===== config.mk =====
export PLATFORM = ihp-sg13g2
export DESIGN_NAME = tt_um_acc_cpu_gen_flat
export DESIGN_NICKNAME = d
export VERILOG_FILES = /design/src/rtl/acc_cpu_if.sv /design/src/rtl/tt_um_acc_cpu_gen.sv /design/src/flat_wrapper.sv
export SDC_FILE = /design/constraint.sdc
export NUM_CORES = 1
export LEC_CHECK = 0
export BUFFER_PORTS_ARGS = -buffer_cell sg13g2_buf_2
export CAP_MARGIN = 20
export CORE_MARGIN = 20
export CORE_UTILIZATION = 40
export DETAILED_ROUTE_END_ITERATION = 16
export SKIP_CTS_REPAIR_TIMING = 1
export SLEW_MARGIN = 10
export SYNTH_ARGS = -nofsm -noshare
export SYNTH_HDL_FRONTEND = slang
export SYNTH_SLANG_ARGS = --single-unit

===== constraint.sdc =====
create_clock -name clk -period 2.53 [get_ports clk]
set_input_delay 0.1265 -clock clk [delete_from_list [all_inputs] [get_ports clk]]
set_output_delay 0.1265 -clock clk [all_outputs]
set_load 0.01 [all_outputs]

===== src/rtl/acc_cpu_if.sv =====
// Interface between the TT pin wrapper and the accumulator CPU.
// The master side drives program load and run control; the slave side reports CPU state.
interface acc_cpu_if #(
    parameter int DW = 4,
    parameter int AW = 4
);
    localparam int IW = 4 + DW;

    logic          run;
    logic          step_en;
    logic          ld_we;
    logic [AW-1:0] ld_addr;
    logic [IW-1:0] ld_data;
    logic [DW-1:0] acc;
    logic [AW-1:0] pc;
    logic          flag_z;
    logic          flag_c;
    logic [DW-1:0] out_data;
    logic          out_valid;
    logic          halted;

    modport master (
        output run, step_en, ld_we, ld_addr, ld_data,
        input  acc, pc, flag_z, flag_c, out_data, out_valid, halted
    );

    modport slave (
        input  run, step_en, ld_we, ld_addr, ld_data,
        output acc, pc, flag_z, flag_c, out_data, out_valid, halted
    );
endinterface


===== src/rtl/tt_um_acc_cpu_gen.sv =====
// Parametrised accumulator CPU with a writable program RAM.
// It has three modes: LOAD, RUN and HALT.
module tt_um_acc_cpu_gen #(
    parameter int DW        = 4,
    parameter int AW        = 4,
    parameter int LAST_ADDR = 5
) (
    input logic       clk,
    input logic       rst_n,
    acc_cpu_if.slave  bus
);
    localparam int IW    = 4 + DW;
    localparam int DEPTH = 1 << AW;

    if (AW > DW) begin : g_bad_aw
        $error("tt_um_acc_cpu_gen: AW must not exceed DW");
    end

    localparam logic [3:0] OP_LDI = 4'h1, OP_ADD = 4'h2, OP_SUB = 4'h3,
                           OP_AND = 4'h4, OP_OR  = 4'h5, OP_XOR = 4'h6,
                           OP_JMP = 4'h7, OP_JZ  = 4'h8, OP_JC  = 4'h9,
                           OP_OUT = 4'hA, OP_ADC = 4'hB, OP_HLT = 4'hF;

    typedef enum logic [1:0] {S_LOAD, S_RUN, S_HALT} state_e;

    state_e        state_q, state_d;
    logic [DW-1:0] acc_q, acc_d;
    logic [AW-1:0] pc_q, pc_d;
    logic          z_q, z_d, c_q, c_d;
    logic [DW-1:0] out_data_q, out_data_d;
    logic          out_valid_q, out_valid_d;

    logic [IW-1:0] prog_mem [DEPTH];
    logic          prog_we;
    logic [IW-1:0] instr;
    logic [3:0]    op;
    logic [DW-1:0] imm;
    logic [AW-1:0] pc_inc;
    logic [DW:0]   sum;
    logic          upd_z;

    assign instr  = prog_mem[pc_q];
    assign op     = instr[IW-1 -: 4];
    assign imm    = instr[DW-1:0];
    assign pc_inc = (pc_q == AW'(LAST_ADDR) || pc_q == '1) ? '0 : pc_q + 1'b1;

    always_comb begin
        state_d     = state_q;
        acc_d       = acc_q;
        pc_d        = pc_q;
        z_d         = z_q;
        c_d         = c_q;
        out_data_d  = out_data_q;
        out_valid_d = 1'b0;
        prog_we     = 1'b0;
        sum         = '0;
        upd_z       = 1'b0;

        if (!bus.run) begin
            // run low always wins: back to LOAD with a clean machine state
            state_d = S_LOAD;
            acc_d   = '0;
            pc_d    = '0;
            z_d     = 1'b0;
            c_d     = 1'b0;
            prog_we = (state_q == S_LOAD) && bus.ld_we;
        end else begin
            unique case (state_q)
                S_LOAD: begin
                    prog_we = bus.ld_we;
                    state_d = S_RUN;
                end
                S_RUN: if (bus.step_en) begin
                    pc_d = pc_inc;
                    case (op)
                        OP_LDI: begin acc_d = imm; upd_z = 1'b1; end
                        OP_ADD, OP_ADC: begin
                            sum   = {1'b0, acc_q} + {1'b0, imm}
                                  + {{DW{1'b0}}, (op == OP_ADC) & c_q};
                            acc_d = sum[DW-1:0];
                            c_d   = sum[DW];
                            upd_z = 1'b1;
                        end
                        OP_SUB: begin
                            acc_d = acc_q - imm;
                            c_d   = acc_q < imm;
                            upd_z = 1'b1;
                        end
                        OP_AND: begin acc_d = acc_q & imm; c_d = 1'b0; upd_z = 1'b1; end
                        OP_OR:  begin acc_d = acc_q | imm; c_d = 1'b0; upd_z = 1'b1; end
                        OP_XOR: begin acc_d = acc_q ^ imm; c_d = 1'b0; upd_z = 1'b1; end
                        OP_JMP: pc_d = imm[AW-1:0];
                        OP_JZ:  if (z_q) pc_d = imm[AW-1:0];
                        OP_JC:  if (c_q) pc_d = imm[AW-1:0];
                        OP_OUT: begin out_data_d = acc_q; out_valid_d = 1'b1; end
                        OP_HLT: begin pc_d = pc_q; state_d = S_HALT; end
                        default: ;
                    endcase
                    if (upd_z) z_d = (acc_d == '0);
                end
                default: ;
            endcase
        end
    end

    always_ff @(posedge clk or negedge rst_n) begin
        if (!rst_n) begin
            state_q     <= S_LOAD;
            acc_q       <= '0;
            pc_q        <= '0;
            z_q         <= 1'b0;
            c_q         <= 1'b0;
            out_data_q  <= '0;
            out_valid_q <= 1'b0;
        end else begin
            state_q     <= state_d;
            acc_q       <= acc_d;
            pc_q        <= pc_d;
            z_q         <= z_d;
            c_q         <= c_d;
            out_data_q  <= out_data_d;
            out_valid_q <= out_valid_d;
        end
    end

    // Program RAM deliberately has no reset so a program survives rst_n pulses
    always_ff @(posedge clk) begin
        if (prog_we) prog_mem[bus.ld_addr] <= bus.ld_data;
    end

    assign bus.acc       = acc_q;
    assign bus.pc        = pc_q;
    assign bus.flag_z    = z_q;
    assign bus.flag_c    = c_q;
    assign bus.out_data  = out_data_q;
    assign bus.out_valid = out_valid_q;
    assign bus.halted    = (state_q == S_HALT);
endmodule


===== src/flat_wrapper.sv =====
// flat-port wrapper written by rule: the top's interface ports become plain ports
module tt_um_acc_cpu_gen_flat 
#(
    parameter int DW        = 4,
    parameter int AW        = 4,
    parameter int LAST_ADDR = 5
)
  (clk, rst_n, bus_run, bus_step_en, bus_ld_we, bus_ld_addr, bus_ld_data, bus_acc, bus_pc, bus_flag_z, bus_flag_c, bus_out_data, bus_out_valid, bus_halted);
  acc_cpu_if #(.DW(DW), .AW(AW)) bus_i ();
  input logic clk;
  input logic rst_n;
  input wire logic [$bits(bus_i.run)-1:0] bus_run;
  input wire logic [$bits(bus_i.step_en)-1:0] bus_step_en;
  input wire logic [$bits(bus_i.ld_we)-1:0] bus_ld_we;
  input wire logic [$bits(bus_i.ld_addr)-1:0] bus_ld_addr;
  input wire logic [$bits(bus_i.ld_data)-1:0] bus_ld_data;
  output wire logic [$bits(bus_i.acc)-1:0] bus_acc;
  output wire logic [$bits(bus_i.pc)-1:0] bus_pc;
  output wire logic [$bits(bus_i.flag_z)-1:0] bus_flag_z;
  output wire logic [$bits(bus_i.flag_c)-1:0] bus_flag_c;
  output wire logic [$bits(bus_i.out_data)-1:0] bus_out_data;
  output wire logic [$bits(bus_i.out_valid)-1:0] bus_out_valid;
  output wire logic [$bits(bus_i.halted)-1:0] bus_halted;
  assign bus_i.run = bus_run;
  assign bus_i.step_en = bus_step_en;
  assign bus_i.ld_we = bus_ld_we;
  assign bus_i.ld_addr = bus_ld_addr;
  assign bus_i.ld_data = bus_ld_data;
  assign bus_acc = bus_i.acc;
  assign bus_pc = bus_i.pc;
  assign bus_flag_z = bus_i.flag_z;
  assign bus_flag_c = bus_i.flag_c;
  assign bus_out_data = bus_i.out_data;
  assign bus_out_valid = bus_i.out_valid;
  assign bus_halted = bus_i.halted;
  tt_um_acc_cpu_gen #(.DW(DW), .AW(AW), .LAST_ADDR(LAST_ADDR)) u_core (.clk(clk), .rst_n(rst_n), .bus(bus_i));
endmodule

### Word-level counts from Yosys, hierarchy flattened

Memories as Yosys holds them, arrays and structs flattened.
Cells that the tools add are included.

* $add $sub $neg: 4
* multipliers: 0
* divide/modulo/power cells: 0
* magnitude comparators: 1
* eq/ne operators: 24
* shift operators: 0
* mux-type cells: 38
* bitwise gates (word level): 4
* reduce and logical (&&, ||, !) cells: 13

Operators with widths (count)
* 4-bit 2-to-1 mux: 12
* 4-bit equality test, second input constant: 6
* 4-bit case mux with 6 select lines: 1
* 4-bit by 3-bit equality test with 1-bit output, second input constant: 5
* 1-bit 2-to-1 mux: 19
* 4-bit case mux with 4 select lines: 1
* 3-bit AND reduction: 4
* 4-bit by 2-bit equality test with 1-bit output, second input constant: 2
* 7-bit OR reduction: 1
* 2-bit 2-to-1 mux: 3
* 2-bit by 1-bit != test with 1-bit output, second input constant: 3
* 3-bit != test, second input constant: 2
* 4-bit by 4-bit adder with 5-bit output: 1
* 5-bit by 1-bit adder with 5-bit output: 1
* 4-bit by 1-bit adder with 4-bit output, second input constant: 1
* 4-bit AND: 1
* 4-bit by 1-bit equality test with 1-bit output, second input constant: 1
* 4-bit zero test: 1
* 4-bit less-than comparator: 1
* 4-bit by 2-bit != test with 1-bit output, second input constant: 1
* 4-bit bitwise OR: 1
* 2-bit case mux with 2 select lines: 1
* 4-bit AND reduction: 1
* 4-bit subtractor: 1
* 13 further kinds: 13

* flip-flop bits (word level): 17
* bits in latches: 0
* bits in writable memories: 128
* memory bits (read-only): 0
* input port bits: 17
* word-level logic and storage cells: 92
* memories kept: 1

Memories
* u_core.prog_mem: depth 16, bits a word 8, read ports 1, clocked after memory_dff 0, write ports 1, RTL line tt_um_acc_cpu_gen.sv:33 `logic [IW-1:0] prog_mem [DEPTH];`

### Depth between registers and ports, before layout

Gate-level depths: netlist (run 1).
An unclocked memory read counts as a cell.

* word-level depth: 13
* gate-level depth with buffers: 14

### Worst setup path before layout (run 1)

Ideal clock, no wire load.

* path kind: register to register
* start point: register u_core.pc_q[0], in the netlist u_core.bus.pc[0]
* end point: register u_core.z_q, in the netlist u_core.bus.flag_z
* library setup time: 0.117 ns
* arrival time: 1.806 ns
* slack: 0.606 ns
* cell stages (with the launch flop): 14
* period minus slack after synthesis: 1.924 ns
* cell sequence: dfrbpq_1 -> buf_16 -> buf_16 -> buf_8 -> buf_2 -> mux4_1 -> a22oi_1 -> nand2_2 -> xnor2_1 -> xnor2_1 -> and2_1 -> a221oi_1 -> and4_1 -> a21o_1

* cells in the longest elaborated chain, start to end: 13
* elaborated cells on any way between the ends: 32

RTL lines
* start: declaration: RTL line tt_um_acc_cpu_gen.sv:28 `logic [AW-1:0] pc_q, pc_d;`
* start signal: assignment: RTL line tt_um_acc_cpu_gen.sv:118 `pc_q <= pc_d;`
* memory read 16 x 8 bit (*)
* branches (longest 12 deep; another with 4-bit by 4-bit adder with 5-bit output)
* end signal: assignment: RTL line tt_um_acc_cpu_gen.sv:119 `z_q <= z_d;`
* end: declaration: RTL line tt_um_acc_cpu_gen.sv:29 `logic z_q, z_d, c_q, c_d;`

Mark *: on every way between the ends. The select of a mux whose other input is x is not followed.
A chain may end at the register's enable or synchronous reset.

### Worst setup path after layout (run 1)

* start point: register u_core.pc_q[0], in the netlist u_core.bus.pc[0]
* end point: register u_core.pc_q[1], in the netlist u_core.bus.pc[1]

* cells in the longest elaborated chain, start to end: 8
* elaborated cells on any way between the ends: 18

RTL lines
* branches (longest 8 deep; another with memory read 16 x 8 bit)

Several ways; the timed one is not identified. The select of a mux whose other input is x is not followed.

==> results of run 1 <==
==> metal layers <==
layer   wire, um  vias to the layer above  part of all wire, %  global-route usage, %
Metal1         -                     2821                    -                      -
Metal2     13700                     2489                   51                   16.8
Metal3     12600                       97                   47                   11.9
Metal4       761                        2                  2.8                 0.0595
Metal5         7                        -                0.026                      0
==> flip-flops by register name (all words and copies together) (netlist names) <==
signal and count:
u_core.bus.acc 4, u_core.prog_mem 128, u_core.bus.out_data 4, u_core.bus.pc 4, u_core.bus.flag_z 1, u_core.state_q 2, u_core.bus.out_valid 1, u_core.bus.flag_c 1
==> layout by cell type (no fill, tap or decap), types with 2 or more instances in the layout <==
master / count
a221oi_1: 13
buf_1: 45
buf_8: 35
nand3b_1: 2
nor2b_1: 12
and3_1: 4
nand2_2: 2
nand3_1: 9
xnor2_1: 6
or3_1: 5
nor4_2: 2
nand2_1: 42
a22oi_1: 9
dlygate4sd3_1: 10
o21ai_1: 35
a21o_1: 9
inv_1: 29
buf_16: 16
nand4_1: 4
or4_1: 3
a21oi_1: 20
nand2b_1: 4
buf_2: 35
buf_4: 2
nor2_1: 37
mux4_1: 26
and2_1: 13
or2_1: 5
dfrbpq_1: 145
inv_2: 2
nor3_1: 11
tiehi: 128
mux2_1: 157
a21oi_2: 2
==> stage by stage <==
| stage | cell area (um^2) | setup WS [ns] | hold WS, ns | total power (uW) | cells |
|---|---|---|---|---|---|
| after CTS | 16700 | 0.138 | -0.0760 | 7440 | 873 |
| final | 16900 | 0.281 | 0.107 | 7430 | 883 |
| after global routing | 16900 | 0.108 | 0.0893 | 7690 | 883 |
| after detailed placement | 15100 | 0.126 | 0.281 | 4690 | 809 |
| after floorplan | 15100 | 0.606 | 0.224 | 4470 | 792 |
| after global placement | 15100 | 0.153 | 0.273 | 4680 | 809 |
==> cells by family (layout without fill, tap and decap cells) <==
family	after synthesis	count (layout)	share of synthesized area (%)
compound gates	88	88	6.57
xor+xnor	6	6	0.616
buf+inv	83	174	5.34
flops	145	145	50.3
mux	183	183	27.2
other cells	1	128	0.0514
simple gates	159	159	9.99
==> area by class of cell <==
type	instances	area (um^2)	area share [%]
repair buffers	94	884	5.24
tie cells	128	929	5.51
clock inverters	15	81.6	0.484
flip-flops and latches	145	7100	42.1
inverters	16	90.7	0.538
clock buffers	49	1500	8.92
multi-input cells	436	6270	37.2
==> final timing paths <==
check | slack [ns] | end | startpoint
setup / recovery | 0.28 | u_core.bus.pc[1]$_DFFE_PN0P_ | u_core.bus.pc[0]$_DFFE_PN0P_
max in group asynchronous | 1.67 | u_core.bus.flag_c$_DFFE_PN0P_ | rst_n
setup reg to reg | 0.28 | u_core.bus.pc[1]$_DFFE_PN0P_ | u_core.bus.pc[0]$_DFFE_PN0P_
min in group asynchronous | 0.37 | u_core.bus.pc[3]$_DFFE_PN0P_ | rst_n
hold reg to reg | 0.28 | u_core.bus.out_data[0]$_DFFE_PN0P_ | u_core.bus.out_data[0]$_DFFE_PN0P_
hold / removal | 0.11 | u_core.bus.acc[3]$_DFFE_PN0P_ | bus_step_en
==> report_power, final <==
| part | switching [uW] | total (uW) | internal (uW) |
|---|---|---|---|
| clock | 857 | 2750 | 1890 |
| sequential | 149 | 3790 | 3640 |
| combinational | 415 | 888 | 473 |
==> worst max-delay path, cell delays in order (launching register included) <==
cell and delay, ns:
dfrbpq_1 0.24, buf_4 0.17, mux2_1 0.12, o21ai_1 0.12, or2_1 0.16, a21o_1 0.17, a221oi_1 0.37, a22oi_1 0.37
mux2_1 0.21, a21oi_1 0.07, nor2_1 0.10
==> summary.md, run 1 <==
| Metric | Value |
|---|---|
| Outcome | `finished with violations` |
| Violated checks | `max-fanout violations` |
| Pin count of the biggest net entering global routing | `17` |
| Share of the synthesized area in the top cell type | `50.3%` |
| Synth area leaders | `dfrbpq_1 50%, mux2_1 20%, mux4_1 7.0%` |
| Dominant synthesized flop cell | `dfrbpq_1` |
| Tightest Pin Transition | `around 0.54 ns` |
| Critical path endpoint category | `flip-flop` |
| Worst R2R Path Depth | `10` |
| IO Port Bufs | `32` |
| Peak VDD IR | `5.77 mV` |
| Post-Syn Area per Cell | `21.3 um^2` |
| First-pass GRT wire length | `around 41,000 um` |
| CP Max Fanout | `7` |
| Initial DRC count | `275` |
| Die area | `52,000 um^2` |
| Number of max-cap violations | `0` |
| Bufs on Longest Clock Path | `3` |
| Gr usage total | `7.07%` |
| Remaining routing DRC violations | `0` |
| Class of the worst hold path | `in -> reg` |
| Syn Inst Count | `665` |
| Nets | `~890` |
| HPWL Detailed | `between 15,000 and 20,000 um` |
| Row cnt | `49` |
| Hold depth | `3` |
| Antenna viol nets, final | `0` |
| Drt pass-1 iters | `4` |
| Pins Over Slew Limit | `0` |
| Die height | `roughly 230 um` |
| CTS Root Cell | `buf_8` |
| RePlAce Congestion | `0.478` |
| Starting density of the core | `between 40% and 50%` |
| Pwr dens | `441 nW/um^2` |
| Number of distinct library cells after synthesis | `37` |
| Synth Register Bits | `145` |
| Clock slew at reported path FFs | `0.03 ns` |
| Area growth, synth to finish | `19.3%` |
| CTS H-tree lvls | `5` |
| Worst-Skew Late Latency | `0.37 ns` |
| Io pins | `33` |
| Via density per instance | `6.13` |
| RSZ-0062 raised after global routing | `false` |
| Worst Path Class, Setup | `reg -> reg` |
| ANT cells | `0` |
| Core Region | `34,800 um^2` |
| Final Cycle Share | `88.9%` |
| WP data arrival | `roughly 2.5 ns` |
| Share of cells above drive strength 1 | `11.1%` |
| Post-layout utilization of the core | `48.5%` |
| CTS tree | `done` |
| Routed vias | `5,409` |
| Wire length per cell | `30.6 um` |
| Critical Path RT | `2.76 ns` |
| Hold Vio Cnt, Final | `0` |
| Final min period | `around 2.2 ns` |
| Slew HR | `78.5%` |
| Initial antenna violation count | `0` |
| Area leader, netlist | `dfrbpq_1` |
| Clock sinks | `roughly 150` |
| Startpoint Class | `flip-flop` |
| WL final | `27,000 um` |
| Cell area after synthesis | `14,100 um^2` |
| Seq/Total Area, Yosys | `between 50% and 60%` |
| Fillers | `just under 2,000` |
| Tap Cells | `0` |
| Pleak | `1.23 uW` |
| Top-count cell post-synth | `mux2_1` |
| Fmax | `445 MHz` |
| Worst Skew | `roughly 0.0071 ns` |
| Max-fanout violation count | `1` |
| Final setup fails | `0` |
| Final TNS setup | `0 ns` |
| Top cells by count, synth | `157 x mux2_1, 145 x dfrbpq_1, 45 x buf_1, 42 x nand2_1, 37 x nor2_1` |
| GR Overflow Total | `0` |
| Die Width | `roughly 230 um` |
| Vias in the first global route | `5,675` |
| Ys Warns | `1` |
| CTS Buf Count | `approximately 50` |
No activity file was read; power rests on OpenSTA's default activity.
==> run 2, diff against run 1 <==
Settings changed: CORE_ASPECT_RATIO from default to 0.5.
==> run 2 against run 1 <==
The flow still finishes with violations (max-fanout violations). Highest routed layer is now Metal4. Worst hold slack lost 0.075 ns. Largest power group unchanged. Final area grew 0.31%. Critical path depth grew 2. Cell count grew 0.57%. Non-clock buffer count grew 5. Worst setup slack lost 0.098 ns. Register-to-register slack lost 0.098 ns. Core utilization grew 1.1 points. First-iteration DRC count grew 2.5%.
==> summary.md, run 2 (synthesis results as in run 1) <==
| Metric | Value |
|---|---|
| Clock sinks | `145 (unchanged)` |
| IO Port Bufs | `32 (unchanged)` |
| CTS tree | `done (unchanged)` |
| Die Width | `306 um (was 228 um)` |
| Fmax | `426 MHz (was 445 MHz)` |
| Final min period | `2.35 ns (was 2.25 ns)` |
| Io pins | `33 (unchanged)` |
| Worst-Skew Late Latency | `0.37 ns (about the same)` |
| R2R setup slack | `0.18 ns (was 0.28 ns)` |
| R2R Path End | `u_core.bus.flag_z$_DFFE_PN0P_ (was u_core.bus.pc[1]$_DFFE_PN0P_)` |
| Antenna viol nets, final | `0 (unchanged)` |
| Post-Place Cells | `811 (was 809)` |
| Peak VDD IR | `6.92 mV (was 5.77 mV)` |
| Gr usage total | `6.59% (was 7.07%)` |
| Initial antenna violation count | `0 (unchanged)` |
| Pin count of the biggest net entering global routing | `17 (unchanged)` |
| Hold_sp | `bus_run (was bus_step_en)` |
| Drt pass-1 iters | `4 (unchanged)` |
| Worst Skew | `0.00630 ns (was 0.00714 ns)` |
| Final setup margin | `0.182 ns (was 0.281 ns)` |
| Hold WS | `0.0320 ns (was 0.107 ns)` |
| Hold depth | `3 (unchanged)` |
| Nets | `892 (was 887)` |
| CP max stage delay | `0.35 ns (was 0.37 ns)` |
| Pins Over Slew Limit | `0 (unchanged)` |
| WL final | `26,800 um (was 27,000 um)` |
| Final Non-Filler Cells | `888 (was 883)` |
| Max reg flops | `128 (unchanged)` |
| ANT cells | `0 (unchanged)` |
| Class of the worst hold path | `in -> reg (unchanged)` |
| Worst R2R Path Depth | `12 (was 10)` |
| Setup slack after placement | `0.103 ns (was 0.126 ns)` |
| Hold Vio Cnt, Final | `0 (unchanged)` |
| Initial DRC count | `282 (was 275)` |
| Row cnt | `34 (was 49)` |
| CTS H-tree lvls | `5 (unchanged)` |
| Most common cell after layout, fill and taps aside | `mux2_1 (unchanged)` |
| CTS Root Cell | `buf_8 (unchanged)` |
| RSZ-0062 raised after global routing | `true (was false)` |
| Die area | `52,900 um^2 (was 52,000 um^2)` |
| Core Region | `34,100 um^2 (was 34,800 um^2)` |
| Crit path cell chain | `buf_1, buf_1, mux4_1, inv_1, nor3_1, a21oi_1, a221oi_1, or3_1, a22oi_1, a221oi_1, and4_1, a21o_1 (was buf_4, mux2_1, o21ai_1, or2_1, a21o_1, a221oi_1, a22oi_1, mux2_1, a21oi_1, nor2_1)` |
| Critical Path RT | `2.78 ns (was 2.76 ns)` |
| CTS Buf Count | `49 (unchanged)` |
| Routed vias | `5,525 (was 5,409)` |
| Max-fanout violation count | `1 (unchanged)` |
| RePlAce Congestion | `0.461 (was 0.478)` |
| Share of cells above drive strength 1 | `11.4% (was 11.1%)` |
| HPWL Detailed | `19,600 um (was 19,500 um)` |
| Vias in the first global route | `5,699 (was 5,675)` |
| WP data arrival | `2.60 ns (was 2.48 ns)` |
| Worst Path Class, Setup | `reg -> reg (unchanged)` |
| Via density per instance | `6.22 (was 6.13)` |
| Slew HR | `78.9% (was 78.5%)` |
| GR Overflow Total | `0 (unchanged)` |
| Final setup fails | `0 (unchanged)` |
| First-pass GRT wire length | `40,500 um (was 41,000 um)` |
| FF-to-FF Start | `u_core.bus.pc[0]$_DFFE_PN0P_ (unchanged)` |
| CP Max Fanout | `8 (was 7)` |
| Post-layout utilization of the core | `49.6% (was 48.5%)` |
| Clock slew at reported path FFs | `0.03 ns (about the same)` |
| Wire length per cell | `30.2 um (was 30.6 um)` |
| Bufs on Longest Clock Path | `3 (unchanged)` |
| Tightest Pin Transition | `0.529 ns (was 0.538 ns)` |
| Startpoint Class | `flip-flop (unchanged)` |
| Hold Path End | `u_core.bus.flag_z$_DFFE_PN0P_ (was u_core.bus.acc[3]$_DFFE_PN0P_)` |
| Cell family contributing the most delay on the critical path | `compound AO/OA/AOI/OAI gates (unchanged)` |
| Critical path endpoint category | `flip-flop (unchanged)` |
| Pleak | `1.19 uW (was 1.23 uW)` |
| Die height | `173 um (was 228 um)` |
| Number of max-cap violations | `0 (unchanged)` |
| Bufs and invs on worst path | `3 (was 1)` |
| CP Depth | `12 (was 10)` |
| Worst path slowest cell | `a221oi_1 (unchanged)` |
| Starting density of the core | `41.4% (was 40.7%)` |
| Violated checks | `max-fanout violations (unchanged)` |
| Outcome | `finished with violations (unchanged)` |
| Tap Cells | `0 (unchanged)` |
| Final Cycle Share | `92.8% (was 88.9%)` |
| Area growth, synth to finish | `19.7% (was 19.3%)` |
| Pwr dens | `440 nW/um^2 (was 441 nW/um^2)` |
| Largest register by flop count | `u_core.prog_mem (unchanged)` |
| Remaining routing DRC violations | `0 (unchanged)` |
| Commonest non-fill, non-tap cells in the layout | `157 x mux2_1, 145 x dfrbpq_1, 128 x tiehi, 48 x buf_1, 42 x nand2_1 (was 157 x mux2_1, 145 x dfrbpq_1, 128 x tiehi, 45 x buf_1, 42 x nand2_1)` |
-- run 2: cell types whose count changed in the layout (fill, tap and decap cells not counted) --
cell / delta
buf_1: +3
buf_2: +1
buf_4: +1
buf_8: +1
dlygate4sd3_1: -1
-- run 2: worst register-to-register path, stage delays in order, from the launching register on --
cell      delay (ns)
dfrbpq_1        0.23
buf_1           0.27
buf_1           0.19
mux4_1          0.19
inv_1           0.04
nor3_1          0.11
a21oi_1         0.14
a221oi_1        0.35
or3_1           0.16
a22oi_1         0.10
a221oi_1        0.17
and4_1          0.19
a21o_1          0.10
-- run 2: where the power goes --
part	internal, uW	switching [uW]
combinational	478	426
clock	1890	847
sequential	3640	146
-- run 2: cell type report --
class	count	area, um^2
inverters	16	90.7
multi-input cells	436	6270
tie cells	128	929
flip-flops and latches	145	7100
clock buffers	49	1500
repair buffers	99	936
fillers	1876	17200
clock inverters	15	81.6
-- run 2: metal layers --
| metal | GRT usage (%) | vias up | wire (um) |
|---|---|---|---|
| Metal1 | - | 2826 | - |
| Metal2 | 15.8 | 2565 | 13800 |
| Metal3 | 11.0 | 134 | 12300 |
| Metal4 | 0.0563 | 0 | 725 |
| Metal5 | 0 | - | 0 |
-- run 2: how the worst max path moves through the flow --
| stage | from | endpoint | slack (ns) |
|---|---|---|---|
| 3_5_place_dp | u_core.bus.pc[0]$_DFFE_PN0P_ | u_core.bus.pc[2]$_DFFE_PN0P_ | 0.10 |
| 6_report | u_core.bus.pc[0]$_DFFE_PN0P_ | u_core.bus.flag_z$_DFFE_PN0P_ | 0.18 |
| 5_1_grt | u_core.bus.pc[1]$_DFFE_PN0P_ | u_core.bus.acc[2]$_DFFE_PN0P_ | -0.01 |
| 2_1_floorplan | u_core.bus.pc[0]$_DFFE_PN0P_ | u_core.bus.flag_z$_DFFE_PN0P_ | 0.61 |
| 4_1_cts | u_core.bus.pc[0]$_DFFE_PN0P_ | u_core.bus.pc[3]$_DFFE_PN0P_ | 0.10 |
| 3_3_place_gp | u_core.bus.pc[1]$_DFFE_PN0P_ | u_core.bus.flag_z$_DFFE_PN0P_ | 0.17 |
-- run 2: metrics by stage --
step | setup TNS [ns] | power [uW] | area [um^2]
floorplan | 0 | 4470 | 15100
detailed placement | 0 | 4690 | 15100
global route | -0.0116 | 7680 | 16900
CTS | 0 | 7440 | 16700
finish | 0 | 7430 | 16900
global placement | 0 | 4670 | 15100
